**src/rtl/aes_128_keysched_ctrl.sv**
```systemverilog
// aes_128_keysched_ctrl: AES-128 key-expansion sequencer.
// Accepts a cipher key over a valid/accept handshake and computes the 11 round keys.
// One round takes 5 cycles, and SubWord uses an external 2-cycle S-box BRAM.
// Each round key is written to the key RAM as two 64-bit halves.
// Optional feature: define AES_KEYSCHED_SAME_KEY_SKIP_EN to skip re-expanding a key
// that is already fully expanded and stored.
module aes_128_keysched_ctrl (
    input  logic         clk,
    input  logic         kill,
    input  logic [127:0] key_in,
    input  logic         key_valid,
    output logic         key_accept,
    input  logic         core_idle,
    output logic         sbox_en,
    output logic [31:0]  sbox_addr,
    input  logic [31:0]  sbox_data,
    output logic         keyram_en_wr,
    output logic [63:0]  keyram_wr_data,
    output logic [3:0]   round_idx,
    output logic         key_ready,
    output logic         busy
);

    localparam int unsigned KEY_W  = 128;
    localparam int unsigned WORD_W = 32;
    localparam int unsigned HALF_W = 64;
    localparam int unsigned RIDX_W = 4;
    localparam int unsigned BYTE_W = 8;

    localparam logic [RIDX_W-1:0] LAST_ROUND = RIDX_W'(10);
    localparam logic [BYTE_W-1:0] RCON_INIT  = 8'h01;
    localparam logic [BYTE_W-1:0] RCON_POLY  = 8'h1b;

    typedef enum logic [2:0] {
        S_IDLE = 3'd0,
        S_WAIT = 3'd1,
        S_WR_H = 3'd2,
        S_WR_L = 3'd3,
        S_SUB  = 3'd4,
        S_LAT  = 3'd5,
        S_EXP  = 3'd6
    } state_t;

    state_t              state;
    logic [KEY_W-1:0]    work_key;
    logic [BYTE_W-1:0]   rcon;

    logic [WORD_W-1:0]   w0, w1, w2, w3;
    logic [WORD_W-1:0]   t_word;
    logic [WORD_W-1:0]   n0, n1, n2, n3;
    logic [BYTE_W-1:0]   rcon_next;
    logic [WORD_W-1:0]   rot_w3;
    logic                same_key;

`ifdef AES_KEYSCHED_SAME_KEY_SKIP_EN
    logic [KEY_W-1:0]    last_key;

    // Offered key is already fully expanded in the key RAM
    always_comb begin
        same_key = 1'b0;
        if (key_ready && (key_in == last_key)) begin
            same_key = 1'b1;
        end
    end
`else
    // Without the skip feature every accepted key is expanded
    always_comb begin
        same_key = 1'b0;
    end
`endif

    // Split the working key into words and compute the next round's words
    always_comb begin
        w0        = work_key[KEY_W-1 -: WORD_W];
        w1        = work_key[KEY_W-1-WORD_W -: WORD_W];
        w2        = work_key[KEY_W-1-2*WORD_W -: WORD_W];
        w3        = work_key[WORD_W-1:0];
        rot_w3    = {w3[WORD_W-9:0], w3[WORD_W-1 -: BYTE_W]};
        t_word    = sbox_data ^ {rcon, 24'h000000};
        n0        = w0 ^ t_word;
        n1        = w1 ^ n0;
        n2        = w2 ^ n1;
        n3        = w3 ^ n2;
        rcon_next = {rcon[BYTE_W-2:0], 1'b0} ^ (rcon[BYTE_W-1] ? RCON_POLY : 8'h00);
    end

    // Sequencer: state, working key, rcon and all registered outputs
    always_ff @(posedge clk or negedge kill) begin
        if (!kill) begin
            state          <= S_IDLE;
            work_key       <= '0;
            rcon           <= RCON_INIT;
            round_idx      <= '0;
            key_ready      <= 1'b0;
            busy           <= 1'b0;
            key_accept     <= 1'b1;
            keyram_en_wr   <= 1'b0;
            keyram_wr_data <= '0;
            sbox_en        <= 1'b0;
            sbox_addr      <= '0;
`ifdef AES_KEYSCHED_SAME_KEY_SKIP_EN
            last_key       <= '0;
`endif
        end else begin
            keyram_en_wr <= 1'b0;
            sbox_en      <= 1'b0;
            case (state)
                S_IDLE: begin
                    if (key_valid && key_accept && !same_key) begin
                        state      <= S_WAIT;
                        work_key   <= key_in;
                        round_idx  <= '0;
                        rcon       <= RCON_INIT;
                        key_ready  <= 1'b0;
                        busy       <= 1'b1;
                        key_accept <= 1'b0;
                    end
                end
                S_WAIT: begin
                    if (core_idle) begin
                        state          <= S_WR_H;
                        keyram_en_wr   <= 1'b1;
                        keyram_wr_data <= {w0, w1};
                    end
                end
                S_WR_H: begin
                    state          <= S_WR_L;
                    keyram_en_wr   <= 1'b1;
                    keyram_wr_data <= {w2, w3};
                end
                S_WR_L: begin
                    if (round_idx == LAST_ROUND) begin
                        state      <= S_IDLE;
                        key_ready  <= 1'b1;
                        busy       <= 1'b0;
                        key_accept <= 1'b1;
`ifdef AES_KEYSCHED_SAME_KEY_SKIP_EN
                        last_key   <= work_key;
`endif
                    end else begin
                        state     <= S_SUB;
                        sbox_en   <= 1'b1;
                        sbox_addr <= rot_w3;
                    end
                end
                S_SUB: begin
                    state <= S_LAT;
                end
                S_LAT: begin
                    state <= S_EXP;
                end
                S_EXP: begin
                    state          <= S_WR_H;
                    work_key       <= {n0, n1, n2, n3};
                    round_idx      <= round_idx + RIDX_W'(1);
                    rcon           <= rcon_next;
                    keyram_en_wr   <= 1'b1;
                    keyram_wr_data <= {n0, n1};
                end
                default: begin
                    state      <= S_IDLE;
                    busy       <= 1'b0;
                    key_accept <= 1'b1;
                end
            endcase
        end
    end

    // HALF_W documents the key RAM word size used by keyram_wr_data
    localparam int unsigned KEYRAM_HALVES = KEY_W / HALF_W;
    if (KEYRAM_HALVES != 2) begin : g_bad_split
        $error("key must split into two key RAM words");
    end

endmodule

```
**config.mk**
```make
export PLATFORM = asap7
export DESIGN_NAME = aes_128_keysched_ctrl
export DESIGN_NICKNAME = d
export VERILOG_FILES = /design/src/rtl/aes_128_keysched_ctrl.sv
export SDC_FILE = /design/constraint.sdc
export NUM_CORES = 1
export LEC_CHECK = 0
export BUFFER_PORTS_ARGS = -buffer_cell BUFx4_ASAP7_75t_R
export CAP_MARGIN = 30
export CELL_PAD_IN_SITES_DETAIL_PLACEMENT = 2
export CELL_PAD_IN_SITES_GLOBAL_PLACEMENT = 2
export CORE_MARGIN = 1.2
export CORE_UTILIZATION = 42
export CORNER = BC
export DETAILED_ROUTE_END_ITERATION = 7
export PLACE_DENSITY_LB_ADDON = 0.05
export SYNTH_ARGS = -nofsm -noshare
export SYNTH_HDL_FRONTEND = slang
export SYNTH_SLANG_ARGS = --single-unit
```
**constraint.sdc**
```tcl
# times in ps, capacitances in fF
create_clock -name clk -period 590 [get_ports clk]
set_input_delay 59 -clock clk [delete_from_list [all_inputs] [get_ports clk]]
set_output_delay 59 -clock clk [all_outputs]
set_load 1 [all_outputs]
```
* Word level (Yosys, flattened, before mapping)
Index checks and enable logic that the tools add are counted.
** Word-level totals
- Register bits after elaboration :: 244
- Word-level logic and storage cells :: 67
** Operators by class
- $add $sub $neg :: 1
- Eq/ne operators :: 10
- Multiplexer cells :: 24
- Bitwise gates (word level) :: 8
- Reduce and logical (&&, ||, !) cells :: 13
** Operators with widths (count)
- one-hot mux 128 bit (2 select lines) :: 1
- one-hot mux 64 bit (3 select lines) :: 1
- XOR 32 bit :: 5
- 2-to-1 mux 128 bit :: 1
- 2-to-1 mux 64 bit :: 1
- one-hot mux 3 bit (7 select lines) :: 1
- one-hot mux 8 bit (2 select lines) :: 1
- == test 3 bit, second input constant :: 3
- 2-to-1 mux 3 bit :: 3
- 2-to-1 mux 8 bit :: 1
- one-hot mux 4 bit (2 select lines) :: 1
- AND reduction 2 bit :: 4
- XOR 8 x 5 -> 8 bit :: 1
- 2-to-1 mux 1 bit :: 7
- == test 3 x 2 -> 1 bit, second input constant :: 2
- inequality test 2 bit, second input constant :: 3
- one-hot mux 1 bit (3 select lines) :: 2
- AND reduction 3 bit :: 2
- 2-to-1 mux 5 bit :: 1
- OR reduction 5 bit :: 1
- adder 4 x 1 -> 4 bit, second input constant :: 1
- == test 4 bit, second input constant :: 1
- 2-to-1 mux 4 bit :: 1
- one-hot mux 1 bit (2 select lines) :: 2
- other kinds (7) :: 9

* Depth between registers and ports, before layout
Gate-level depths: netlist (run 1).
- Word-level depth :: 6
- Mapped depth :: 9
- Mapped depth without buffers :: 6

* Worst setup path before layout (run 1)
Ideal clock, no wire load.
- Path kind :: flip-flop to flip-flop
- Start point :: reg state[1]
- End point :: reg keyram_wr_data[11]
- Library setup time :: 15.3 ps
- Arrival :: 182.6 ps
- Data required time :: 574.7 ps
- Setup slack :: 392.1 ps
- Cell stages (with the launch flop) :: 10
- Clock period less this slack :: 197.9 ps
- Cell sequence :: DFFASRHQNx1 > INVx1 > BUFx3 > AND3x1 > BUFx3 > BUFx6f > BUFx12f > NAND2x1 > OA211x2 > OAI22x1
** Between the ends
- Longest elaborated chain between the ends :: 3
- Elaborated cells between the ends (all ways) :: 7
- Classes of those cells :: eq/ne (4); mux (1); reduce/logical (2)
** Ends and longest elaborated chain
- start, declared :: RTL line 44 : state_t state;
- start signal, assigned :: RTL line 90 : state <= S_IDLE;
- start signal, assigned :: RTL line 110 : state <= S_WAIT;
- start signal, assigned :: RTL line 121 : state <= S_WR_H;
- == test 3 x 1 -> 1 bit, or another cell as far along :: RTL line 107 : case (state)
- inequality test 2 bit (no line) / nonzero test 3 bit (equally long branches)
- AND reduction 2 bit (no line)
- end signal, assigned :: RTL line 123 : keyram_wr_data <= {w0, w1};
- end signal, assigned :: RTL line 129 : keyram_wr_data <= {w2, w3};
- end signal, assigned :: RTL line 158 : keyram_wr_data <= {n0, n1};
- end, declared :: RTL line 18 : output logic [63:0] keyram_wr_data,
Several ways; a longest one is shown, not always the timed one.
A chain may end at the register's enable or synchronous reset.

* Final worst setup path (run 1)
- Start point :: reg state[1]
- End point :: reg work_key[90]
** Between the ends
- Longest elaborated chain between the ends :: 3
- Elaborated cells between the ends (all ways) :: 6
- Classes of those cells :: eq/ne (2); mux (1); reduce/logical (3)
** Ends and longest elaborated chain
- == test 3 bit / logical NOT 3 bit (equally long branches) :: RTL line 107
- nonzero test 2 bit (no line) / inequality test 2 bit (equally long branches)
- AND reduction 2 bit (no line)
- end signal, assigned :: RTL line 111 : work_key <= key_in;
- end signal, assigned :: RTL line 154 : work_key <= {n0, n1, n2, n3};
- end, declared :: RTL line 45 : logic [KEY_W-1:0] work_key;
Several ways; a longest one is shown, not always the timed one.

==> results of run 1 <==
## registers in the layout (all words and copies together) (netlist names)
register and count:
work_key 128, keyram_wr_data 64, sbox_addr 32, rcon 8, round_idx 4, state 3
busy 1, key_accept 1, key_ready 1, keyram_en_wr 1, sbox_en 1
## cell usage in the layout (no fill, tap or decap), drive strengths merged
| cell | count |
|---|---|
| BUF | 311 |
| OA22 | 2 |
| AND3 | 62 |
| AND2 | 36 |
| AO221 | 46 |
| TIEHI | 244 |
| AO32 | 28 |
| AND5 | 1 |
| AOI22 | 31 |
| NOR2 | 56 |
| AO21 | 95 |
| DFFASRHQN | 244 |
| AOI21 | 4 |
| NAND2 | 98 |
| OR5 | 1 |
| XNOR2 | 157 |
| OA21 | 72 |
| AOI211 | 2 |
| XOR2 | 12 |
| OA211 | 59 |
| OR3 | 13 |
| OR4 | 3 |
| NOR3 | 6 |
| OAI22 | 56 |
| OAI21 | 56 |
| CKINVDC | 1 |
| AND4 | 1 |
| INV | 178 |
| OR2 | 40 |
## worst max path at each step
stage / from / to / slack [ps] / depth (start not counted)
after floorplan: state[1] / keyram_wr_data[11] / 392 / 9
after global placement: state[1] / work_key[91] / 181 / 7
after detailed placement: state[1] / work_key[90] / 170 / 7
after CTS: state[1] / work_key[90] / 165 / 7
after global routing: state[1] / work_key[91] / 149 / 7
final: state[1] / work_key[90] / 171 / 7
## stage by stage
stage	util [%]	hold slack [ps]
floorplan	-	33.21
global placement	49.04	38.27
detailed placement	49.22	38.69
CTS	50.54	7.415
global route	50.54	3.430
finish	50.54	-0.7424
## kinds of logic (layout without fill, tap and decap cells)
kind of cell | after synthesis | in the layout
other cells | 1 | 244
xor+xnor | 169 | 169
buf+inv | 301 | 490
simple gates | 317 | 317
compound gates | 451 | 451
flops | 244 | 244
## area by class of cell
class | instances | area [µm²]
clock inverter | 1 | 0.3208
clock buffer | 25 | 6.488
fill | 3320 | 255.6
tie | 244 | 10.67
multi-input combinational | 937 | 108.7
timing repair buffer | 286 | 29.70
tap | 168 | 4.899
sequential | 244 | 92.50
inverter | 178 | 7.873
## per-layer routing
| layer | up-vias | routed length [µm] |
|---|---|---|
| M4 | 173 | 463 |
| M6 | 0 | 0 |
| M2 | 9418 | 2408 |
| M3 | 801 | 3006 |
| M7 | - | 0 |
| M1 | 5601 | - |
| M5 | 0 | 195 |
## power breakdown
part           switching, µW  total (µW)  internal (µW)
Combinational            989        2340           1350
Clock                    236         544            308
Sequential               325        1390           1060
Total                   1550        4270           2720
==> reports/qor.yml, run 1 <==
synthesis:
  synth_comb_area_leader: "compound AO/OA/AOI/OAI gates"
  synth_cell_types: 37
  ys_ff_latch: 244
  syn_area_um2: 219.3
  synth_compound_area_share_pct: 24.09
  synthCells: 1483
  synth_commonest_cells: "244 x DFFASRHQNx1, 174 x INVx1, 157 x XNOR2x2"
  ys.flop_type: "DFFASRHQNx1"
  netlist_top_cells_area: "DFFASRHQNx1 42%, XNOR2x2 11%, NAND2x1 3.9%"
  ys_warn_count: 1
  synth-async-reset-ratio_pct: 100.0
  yosysTopAreaCell: "DFFASRHQNx1"
  synth-simple-area-share_pct: 12.98
  synth-seq-area-share_pct: 42.18
  synthMostInstantiatedCell: "DFFASRHQNx1"
  yosys.area_share.adder_pct: 0
  synth_xor_area_share_pct: 12.36
  avgSynthCellArea_um2: 0.1479
  yosysTopAreaCellShare_pct: 42.18
place:
  dp.cells: 2057
  post-place-ws_ps: 170.3
  port-buffer-count: 268
  placed_area_um2: 254.4
  dp_hpwl_um: 4096
  place_congestion: 0.5541
clock_network:
  cts_setup_buffers: 0
  htreeDepth: 1
  numCtsBuffers: 16
  path_clk_slew_ps: 13
  cts_root_buffer: "BUFx8"
  clock_latency_ps: 67
  cts_tree: "built"
  cts_buffer_depth: 3
  ctsHoldBuffers: 0
  cts_resized: 0
  cts_sinks: 244
power_and_ir_drop:
  leakage_uw: 0.1436
  max-vdd-ir-drop_mv: 4.328
  finalPower_uw: 4271
  power_density_nw_per_um2: 16350
sta:
  min_period_ps: 418.6
  worst_slew_pin_slew_ps: 282.2
  fin_hold_ws_ps: -0.7424
  finClkSkew_ps: 6.563
  hold_viol_final: 1
  fin_ws_ps: 171.4
  setup_viol: 0
  maxSlewHeadroom_pct: 11.81
  rsz0062_at_grt: "no"
  fmax_ghz: 2.389
  finalCritPeriodShare_pct: 70.94
  final.setup.tns_ps: 0
  final_max_slew_viol_count: 0
routing:
  avgViaCountPerCell: 7.678
  drtIter0Drc: 395
  firstDrtPassIters: 4
  wire_per_inst_um: 2.916
  finalWirelength_um: 6074
  ant_nets: 0
  vias: 15990
  drc_errors: 0
worst_setup_path:
  end_kind: "flop"
  startpoint_type: "flop"
  slowest_delay_ps: 106
  crit_family: "simple AND/OR/NAND/NOR gates"
  critPathBufInv: 3
  cp_slowest_cell: "NAND2x2"
  critPathArrivalTime_ps: 475
  crit_type: "flop to flop"
  reg2reg_from: "state[1]"
  rrSetupSlack_ps: 171
  r2r-end: "work_key[90]"
  reg2reg_depth: 7
  worst_ep_required_time_ps: 646
  path_cells: "INVx1, BUFx3, OR5x2, BUFx6f, NAND2x2, NOR2x1, AO221x1"
  cp_max_fo: 98
finish:
  area_growth_syn_to_layout_pct: 19.10
  n_antenna_cell: 0
  fin_nets: 2071
  final_cells: 2083
  drive_above_1_share_pct: 36.61
  finalInstanceArea_um2: 261.2
floorplan:
  ios: 269
  fp.dieArea_um2: 637.6
  coreArea_um2: 516.8
  die_height_um: 25.25
  start_util_pct: 42.43
  num_rows: 84
  die_w_um: 25.25
status:
  violations: "negative hold slack"
  status: "finished, violations left"
hold_path:
  min_path_type: "input port to asynchronous set/reset pin"
global_routing:
  grt_pass1_wl_um: 9042
  top_usage_layer: "M2"
  grtUsagem4_pct: 2.822
  grt_use_m2_pct: 25.98
  grt_pass1_vias: 15330
  grt_use_total_pct: 11.18
  grt_max_degree: 108
  grt_util_m3_pct: 23.34
  grt.overflow.total: 0
run:
  drv_cap: 0
Power figures use the tool's default switching activity.
==> inputs of run 2 (changes only) <==
Settings changed: CORE_UTILIZATION 42 to 39.
Clock period 590 ps to 400 ps, I/O delays scaled along.
==> reports/qor.yml, run 2 (synthesis results as in run 1) <==
status:
  status: "finished, violations left"
  violations: "negative hold slack"
worst_setup_path:
  cp-startpoint: "state[2]"
  cp-endpoint: "round_idx[2]"
  reg2reg_depth: 6  # -1
  end_kind: "flop"
  startpoint_type: "flop"
  rrSetupSlack_ps: 85  # -86 ps
  worst_ep_required_time_ps: 462  # -184 ps
  critPathArrivalTime_ps: 376  # -98 ps
  r2r-end: "round_idx[2]"
  reg2reg_from: "state[2]"
  cp_max_fo: 97  # -1.0%
  crit_type: "flop to flop"
global_routing:
  grt_use_total_pct: 11.05  # -0.13 points
  grt_max_degree: 98  # -9.3%
  grt_pass1_vias: 15980  # +4.2%
  grt_pass1_wl_um: 9405  # +4.0%
  grt.overflow.total: 0  # unchanged
hold_path:
  min_path_cells: 3
  min_path_type: "input port to flop"
place:
  placed_area_um2: 255.0  # +0.25%
  port-buffer-count: 268  # unchanged
  dp_hpwl_um: 4187  # +2.2%
  place_congestion: 0.5455  # -1.6%
clock_network:
  cts_root_buffer: "BUFx8"
  clock_latency_ps: 69  # +2 ps
  path_clk_slew_ps: 21  # +7 ps
  cts_setup_buffers: 0  # unchanged
  cts_sinks: 244  # unchanged
  cts_tree: "built"
  htreeDepth: 1  # unchanged
  cts_buffer_depth: 3  # unchanged
  numCtsBuffers: 16  # unchanged
  cts_resized: 0  # unchanged
finish:
  n_antenna_cell: 0  # unchanged
  fillerInstances: 3535  # +6.5%
  final_cell_mix: "267 x BUFx4, 244 x DFFASRHQNx1, 244 x TIEHIx1, 174 x INVx1, 157 x XNOR2x2"
  drive_above_1_share_pct: 40.11  # +3.5 points
  fin_util_pct: 48.41  # -2.1 points
  top_register: "work_key"
  layout_commonest_cell: "BUFx4"
  largest_registers: "work_key: 128 flops, keyram_wr_data: 64 flops, sbox_addr: 32 flops"
  area_growth_syn_to_layout_pct: 22.66
  finalInstanceArea_um2: 269.0  # +3.0%
  fin_nets: 2181  # +5.3%
  largest_reg_flops: 128  # unchanged
sta:
  worst_slew_pin_slew_ps: 219.8  # -62.41 ps
  finClkSkew_ps: 8.797  # +2.233 ps
  setup_viol: 0  # unchanged
  rsz0062_at_grt: "no"
  hold_viol_final: 1  # unchanged
  final_max_slew_viol_count: 0  # unchanged
  maxSlewHeadroom_pct: 31.31  # +20 points
  final.setup.tns_ps: 0  # unchanged
  min_period_ps: 314.5  # -104.1 ps
  fmax_ghz: 3.180  # +33%
  fin_hold_ws_ps: -0.5535  # +0.1890 ps
  finalCritPeriodShare_pct: 78.63  # +7.7 points
run:
  drv_cap: 0  # unchanged
routing:
  firstDrtPassIters: 4  # unchanged
  ant_nets: 0  # unchanged
  finalWirelength_um: 6389  # +5.2%
  drtIter0Drc: 498  # +26%
  vias: 16600  # +3.8%
  m4_wirelength_um: 471  # +1.7%
  drt-m2-wl_um: 2479  # +2.9%
  drc_errors: 0  # unchanged
  avgViaCountPerCell: 7.543  # -1.8%
  route.m3.wl_um: 3246  # +8.0%
  wire_per_inst_um: 2.903  # -0.45%
floorplan:
  die_w_um: 26.11  # +3.4%
  die_height_um: 26.11  # +3.4%
  num_rows: 87  # +3.6%
  ios: 269  # unchanged
  coreArea_um2: 555.6  # +7.5%
  fp.dieArea_um2: 681.8  # +6.9%
  start_util_pct: 39.47  # -3.0 points
power_and_ir_drop:
  leakage_uw: 0.1480  # +3.1%
  max-vdd-ir-drop_mv: 6.337  # +46%
  power_density_nw_per_um2: 23410  # +43%
-- run 2: cell types whose count changed in the layout (fill, tap and decap cells not counted), sizes merged --
cell	delta
BUF	+110
CKINVDC	-1
INV	+3
-- run 2: per-stage QoR --
step / hold slack [ps] / power [µW] / worst slack, ps / cells
finish: -0.5535 / 6298 / 85.49 / 2201
global route: 0.02143 / 6514 / 72.01 / 2201
CTS: 0.1202 / 6323 / 81.73 / 2191
detailed placement: 38.66 / 5510 / 85.08 / 2071
global placement: 38.39 / 5465 / 86.83 / 2071
floorplan: 14.21 / 4802 / 202.1 / 1726
-- run 2: worst min-delay path by stage --
stage	startpoint	to	slack [ps]
2_1_floorplan	kill	key_accept	14
3_5_place_dp	keyram_wr_data[55]	keyram_wr_data[55]	39
6_report	key_in[123]	work_key[123]	-0.6
4_1_cts	sbox_data[13]	work_key[109]	0.1
5_1_grt	key_in[121]	work_key[121]	0.02
3_3_place_gp	keyram_wr_data[27]	keyram_wr_data[27]	38
-- run 2: area by class of cell --
class / instances / area, µm² / share of cell area [%]
Inverter: 178 / 7.873 / 2.927
Tap cell: 174 / 5.074 / 1.886
Clock buffer: 25 / 6.269 / 2.331
Multi-Input combinational cell: 937 / 108.7 / 40.43
Sequential cell: 244 / 92.50 / 34.39
Tie cell: 244 / 10.67 / 3.968
Clock inverter: 3 / 0.2624 / 0.09757
Timing Repair Buffer: 396 / 37.60 / 13.98
-- run 2: what timing repair did --
action | 4_1_cts | 5_1_grt
endpoints found under the hold margin | 118 | 10
hold buffers | 92 | 10
endpoints found under the setup margin | 0 | 0
-- run 2: worst max-delay path: stages (launching register included) --
cell and delay [ps]:
DFFASRHQNx1 68, INVx3 39, OR5x2 52, BUFx6f 39, AND2x4 49, OA21x2 24
AO21x1 15
-- run 2: layer usage --
layer / share of wire [%] / global-route usage [%] / vias up
M6: 0 / 0 / 0
M3: 51 / 23.89 / 806
M5: 3.0 / 2.024 / 2
M7: 0 / 0 / -
M1: - / - / 5823
M4: 7.4 / 2.339 / 196
M2: 39 / 25.30 / 9775
-- run 2: where the power goes --
part	switching (µW)	internal, µW	total [µW]	leakage (µW)
sequential	481	1570	2050	0.0286
combinational	1470	1990	3460	0.113
clock	352	436	788	0.00629
total	2310	3990	6300	0.148
